### config.mk
export PLATFORM = asap7
export DESIGN_NAME = xnor_correlator
export DESIGN_NICKNAME = d
export VERILOG_FILES = /design/src/rtl/xnor_correlator.sv
export SDC_FILE = /design/constraint.sdc
export NUM_CORES = 1
export LEC_CHECK = 0
export ABC_AREA = 1
export BUFFER_PORTS_ARGS = -buffer_cell BUFx2_ASAP7_75t_R
export CORE_MARGIN = 1.5
export CORE_UTILIZATION = 63
export CORNER = TC
export DETAILED_ROUTE_END_ITERATION = 10
export MAX_ROUTING_LAYER = M5
export PLACE_DENSITY = 0.87
export SLEW_MARGIN = 20
export SYNTH_ARGS = -nofsm -noshare
export SYNTH_HDL_FRONTEND = slang
export SYNTH_SLANG_ARGS = --single-unit
### constraint.sdc
# times in ps, capacitances in fF
create_clock -name i_clk -period 850 [get_ports i_clk]
set_clock_uncertainty 10 [all_clocks]
set_input_delay 127.5 -clock i_clk [delete_from_list [all_inputs] [get_ports i_clk]]
set_output_delay 127.5 -clock i_clk [all_outputs]
set_load 2 [all_outputs]
### src/rtl/xnor_correlator.sv
// xnor_correlator
//   Serial-bit pattern correlator for sync-word detection. Data bits are shifted into a WIDTH-bit
//   window. The window is compared against a loaded pattern with a bitwise XNOR array, and the
//   number of matching bits is reported as the score. A one-cycle hit pulse fires on every shift
//   that completes a full window with score >= THRESH. Hit pulses are counted in a saturating
//   counter.
//
// Parameters
//   WIDTH   pattern / window length in bits (>= 2)
//   THRESH  minimum score for a hit (1..WIDTH)
//   CNT_W   hit counter width
//
// Ports
//   i_clk        rising-edge clock
//   i_rst        synchronous reset, active high; overrides load and shift
//   i_load       capture i_pat (and i_mask) and restart the window fill
//   i_pat        pattern; i_pat[WIDTH-1] is compared with the oldest bit
//   i_mask       (XNOR_CORR_MASK_EN only) per-bit compare enable, captured on load
//   i_din_valid  shift i_din into the window on this edge
//   i_din        serial data bit
//   o_score      matching-bit count of the current window
//   o_hit        one-cycle pulse: full window with score >= THRESH
//   o_hit_cnt    saturating count of hit pulses
//
// Build option
//   XNOR_CORR_MASK_EN  adds i_mask. Masked-off bits always count as matches.
module xnor_correlator #(
    parameter int unsigned WIDTH  = 8,
    parameter int unsigned THRESH = 8,
    parameter int unsigned CNT_W  = 16
) (
    input  logic                       i_clk,
    input  logic                       i_rst,
    input  logic                       i_load,
    input  logic [WIDTH-1:0]           i_pat,
`ifdef XNOR_CORR_MASK_EN
    input  logic [WIDTH-1:0]           i_mask,
`endif
    input  logic                       i_din_valid,
    input  logic                       i_din,
    output logic [$clog2(WIDTH+1)-1:0] o_score,
    output logic                       o_hit,
    output logic [CNT_W-1:0]           o_hit_cnt
);

    localparam int unsigned SCORE_W = $clog2(WIDTH + 1);
    localparam logic [SCORE_W-1:0] FILL_MAX = SCORE_W'(WIDTH);
    localparam logic [CNT_W-1:0] CNT_MAX = {CNT_W{1'b1}};

    logic [WIDTH-1:0]   r_sr;
    logic [WIDTH-1:0]   r_pat;
    logic [SCORE_W-1:0] r_fill;
    logic [SCORE_W-1:0] r_score;
    logic               r_hit;
    logic [CNT_W-1:0]   r_hit_cnt;

    logic [WIDTH-1:0]   w_sr_shift;
    logic [WIDTH-1:0]   w_care;
    logic [WIDTH-1:0]   w_match;
    logic [SCORE_W-1:0] w_popcount;
    logic [WIDTH-1:0]   w_sr_next;
    logic [SCORE_W-1:0] w_fill_next;
    logic [SCORE_W-1:0] w_score_next;
    logic               w_hit_next;

`ifdef XNOR_CORR_MASK_EN
    logic [WIDTH-1:0] r_mask;

    always_ff @(posedge i_clk) begin
        if (i_rst) begin
            r_mask <= '0;
        end else if (i_load) begin
            r_mask <= i_mask;
        end
    end

    assign w_care = r_mask;
`else
    assign w_care = '1;
`endif

    // Score is taken on the window as it will be after this shift, giving one-edge latency.
    assign w_sr_shift = {r_sr[WIDTH-2:0], i_din};
    assign w_match    = ~(w_sr_shift ^ r_pat) | ~w_care;

    always_comb begin
        w_popcount = '0;
        for (int i = 0; i < int'(WIDTH); i++) begin
            w_popcount = w_popcount + SCORE_W'(w_match[i]);
        end
    end

    always_comb begin
        w_sr_next    = r_sr;
        w_fill_next  = r_fill;
        w_score_next = r_score;
        w_hit_next   = 1'b0;
        if (i_load) begin
            // Load wins over a concurrent shift; that bit is dropped.
            w_sr_next    = '0;
            w_fill_next  = '0;
            w_score_next = '0;
        end else if (i_din_valid) begin
            w_sr_next = w_sr_shift;
            if (r_fill != FILL_MAX) begin
                w_fill_next = r_fill + 1'b1;
            end
            w_score_next = w_popcount;
            w_hit_next   = (w_fill_next == FILL_MAX) && (32'(w_popcount) >= THRESH);
        end
    end

    always_ff @(posedge i_clk) begin
        if (i_rst) begin
            r_sr      <= '0;
            r_pat     <= '0;
            r_fill    <= '0;
            r_score   <= '0;
            r_hit     <= 1'b0;
            r_hit_cnt <= '0;
        end else begin
            r_sr    <= w_sr_next;
            r_fill  <= w_fill_next;
            r_score <= w_score_next;
            r_hit   <= w_hit_next;
            if (i_load) begin
                r_pat <= i_pat;
            end
            if (w_hit_next && (r_hit_cnt != CNT_MAX)) begin
                r_hit_cnt <= r_hit_cnt + 1'b1;
            end
        end
    end

    assign o_score   = r_score;
    assign o_hit     = r_hit;
    assign o_hit_cnt = r_hit_cnt;

endmodule

==> impl_results.md <==
* Status: completed
* Crit end category: flop
* Routed Antenna Nets at 0
* Slowest CP cell: AOI21x1
* Mapped cell area at 33.74 µm²
* Main synth FF type: DFFHQNx1
* GRT Resource Usage Total at 0.08084
* Largest net degree at the start of global routing at 18
* Residual DRC count at 0
* Gate Count Post-Synth at 250
* Hold Crit Endpoint: r_sr[6]
* Hold Path Class: reg -> reg
* Worst EP required at 882 ps
* CTS tree: built
* Max Slew Vio Count at 0
* Mean post-synth cell area at 0.1350 µm²
* Total setup buffers inserted after CTS at 0
* Vias per cell at 6.237
* Post-synth top cells: 40 x DFFHQNx1, 36 x INVx1, 32 x NAND2x1
* FFs w/ async S/R, synth at 0
* TNS Setup at 0 ps
* Power per cell area at 3635 mW/mm²
* CP Cell Sequence: BUFx2, XOR2x2, FAx1, INVx1, FAx1, INVx1, FAx1, INVx1, NAND2x1, OR4x1, OR4x1, AOI21x1, NOR2x1, NOR2x1
* Top achievable clock speed at 1.682 GHz
* CP Data Arrival Time at 626 ps
* First-pass GRT wire length at 878 µm
* Synth warn at 1
* DIE WIDTH at 10.32 µm
* Post-CTS Hold Buffers at 0
* Area leader, netlist: DFFHQNx1
* Vias at 2083
* Crit path time final at 594.5 ps
* Clock latency on the worst-skew pair at 56 ps
* Max stage delay on crit path at 73 ps
* Boundary Pins at 34
* Unrepaired setup endpoints after global routing: false
* R2R cell count at 13
* P&R area growth vs syn at 13.27%
* Actual slew at the worst max-slew pin at 156.1 ps
* Row Count at 26
* Starting Density at 0.6593
* Slew headroom at 0.5122
* Initial DRC Count at 37
* Hold_sp: r_sr[5]
* Core area at 51.18 µm²
* Clk slew on worst S/H paths at 41 ps
* Max Cap Viol at 0
* CTS H-tree lvls at 2
* Ant. Diodes at 0
* WL/cell at 1.551 µm
* Die H at 10.32 µm
* Critical path fanouts, max at 14
* Most frequent cell after synthesis: DFFHQNx1
* Number of buffers inserted by port buffering at 33
* Initial DRT Pass Iterations at 2
* Fin crit share at 0.6995
* CTS Buf Count at 5
* NumNets Final at 298
* Post-CTS sizing at 0
* Highest ir drop seen on vdd at 1.140 mV
* Total Power at 0.1389 mW
* Syn_nets at 267
* CP Class: in -> reg
* Capturing point of the worst reg2reg path: o_hit_cnt[0]
* Synth cell types at 28
* Die area at 106.4 µm²
* Hold Crit Depth at 1
* P_leak at 33.53 nW
* Worst r2r src: r_pat[1]
* CTS Sinks at 40
* Gp weighted congestion at 0.5344
* Hold Vio Cnt, Final at 0
* Register bit total from synthesis at 40
* Synth top area cells: DFFHQNx1 35%, NAND2x1 8.3%, XOR2x2 7.1%, OA21x2 6.7%, AOI21x1 4.8%
* Final WL at 518 µm
* Yosys top cell area share at 0.3457
* CTS root buffer: BUFx2
* Via count of the first global-routing pass at 2010
* CTS max path bufs at 2
* Startpoint Class: input pin
* Final setup violation count at 0
* Remaining Overflow, GRT at 0
* Layout fillers at 270
* R2R Setup Slk at 263 ps
* Share of cells above drive strength 1 at 0.4149
* Post-DP HPWL at 400.7 µm
* Seq/Total Area, Yosys at 0.3457
-- worst max-delay path by stage --
stage               slack (ps)             to   from
finish                     255   o_hit_cnt[5]  i_din
global route               232   o_hit_cnt[0]  i_din
CTS                        254   o_hit_cnt[3]  i_din
detailed placement         192   o_hit_cnt[0]  i_din
global placement           203   o_hit_cnt[5]  i_din
floorplan                  262  o_hit_cnt[10]  i_din
-- per-stage QoR --
step                      cell area [µm²]  std cells  setup WS, ps  utilization  hold slack [ps]
after CTS                           38.21        334         254.3       0.7467            47.75
after floorplan                     33.74        250         261.7            -            47.05
after global placement              36.86        326         203.3       0.7202            49.52
final                               38.21        334         255.5       0.7467            47.49
after detailed placement            36.86        326         191.9       0.7202            49.68
after global routing                38.21        334         232.4       0.7467            49.92
-- where the power goes --
part	switching [mW]	internal [mW]
sequential	0.00141	0.0576
combinational	0.0142	0.0141
clock	0.0202	0.0314
total	0.0358	0.103
-- cells in the final DEF (no fill, tap or decap), types with 4 or more instances in the layout --
cell      count
OAI21x1       5
AOI21x1      14
OA21x2       22
AO21x1        5
OR3x1         4
NAND2x1      32
FAx1          4
BUFx2        38
OA211x2      10
INVx1        36
NOR2x1       18
XNOR2x2       8
XOR2x2       15
NOR2x2        4
DFFHQNx1     40
-- state kept, by name, indices dropped and copies added, names as in the netlist --
register   count
o_hit          1
o_hit_cnt     16
o_score        4
r_fill         4
r_pat          8
r_sr           7
-- cell families after synthesis --
group                      share of synthesized area
AOI/OAI and AO/OA                             0.1841
and+or+nand+nor                               0.2472
buffers and inverters                        0.08427
DFF                                           0.3457
adders and majority gates                    0.02420
xor gates and xnor gates                      0.1145
-- cell type report --
| cell class | count | area, µm² | share of cell area |
|---|---|---|---|
| clock buffer | 8 | 1.356 | 0.03548 |
| inverter | 41 | 2.041 | 0.05341 |
| multi-input combinational | 160 | 19.23 | 0.5032 |
| sequential | 40 | 11.66 | 0.3052 |
| tap | 52 | 1.516 | 0.03968 |
| timing repair buffer | 33 | 2.406 | 0.06295 |
-- critical path, delay by kind of cell --
family	cells	cell delay [ps]
compound gates	1	73
xor+xnor	1	29
fa+ha+maj	3	168
buf+inv	4	77
simple gates	5	145
-- per-layer routing --
layer / vias up / track usage / wire length [µm]
M1: 833 / - / -
M3: 103 / 0.1165 / 243
M7: - / - / 0
M4: 18 / 0.02269 / 40
M5: 0 / 0.02115 / 17
M2: 1129 / 0.1426 / 217
M6: 0 / - / 0
No activity file was read; power rests on OpenSTA's default activity.
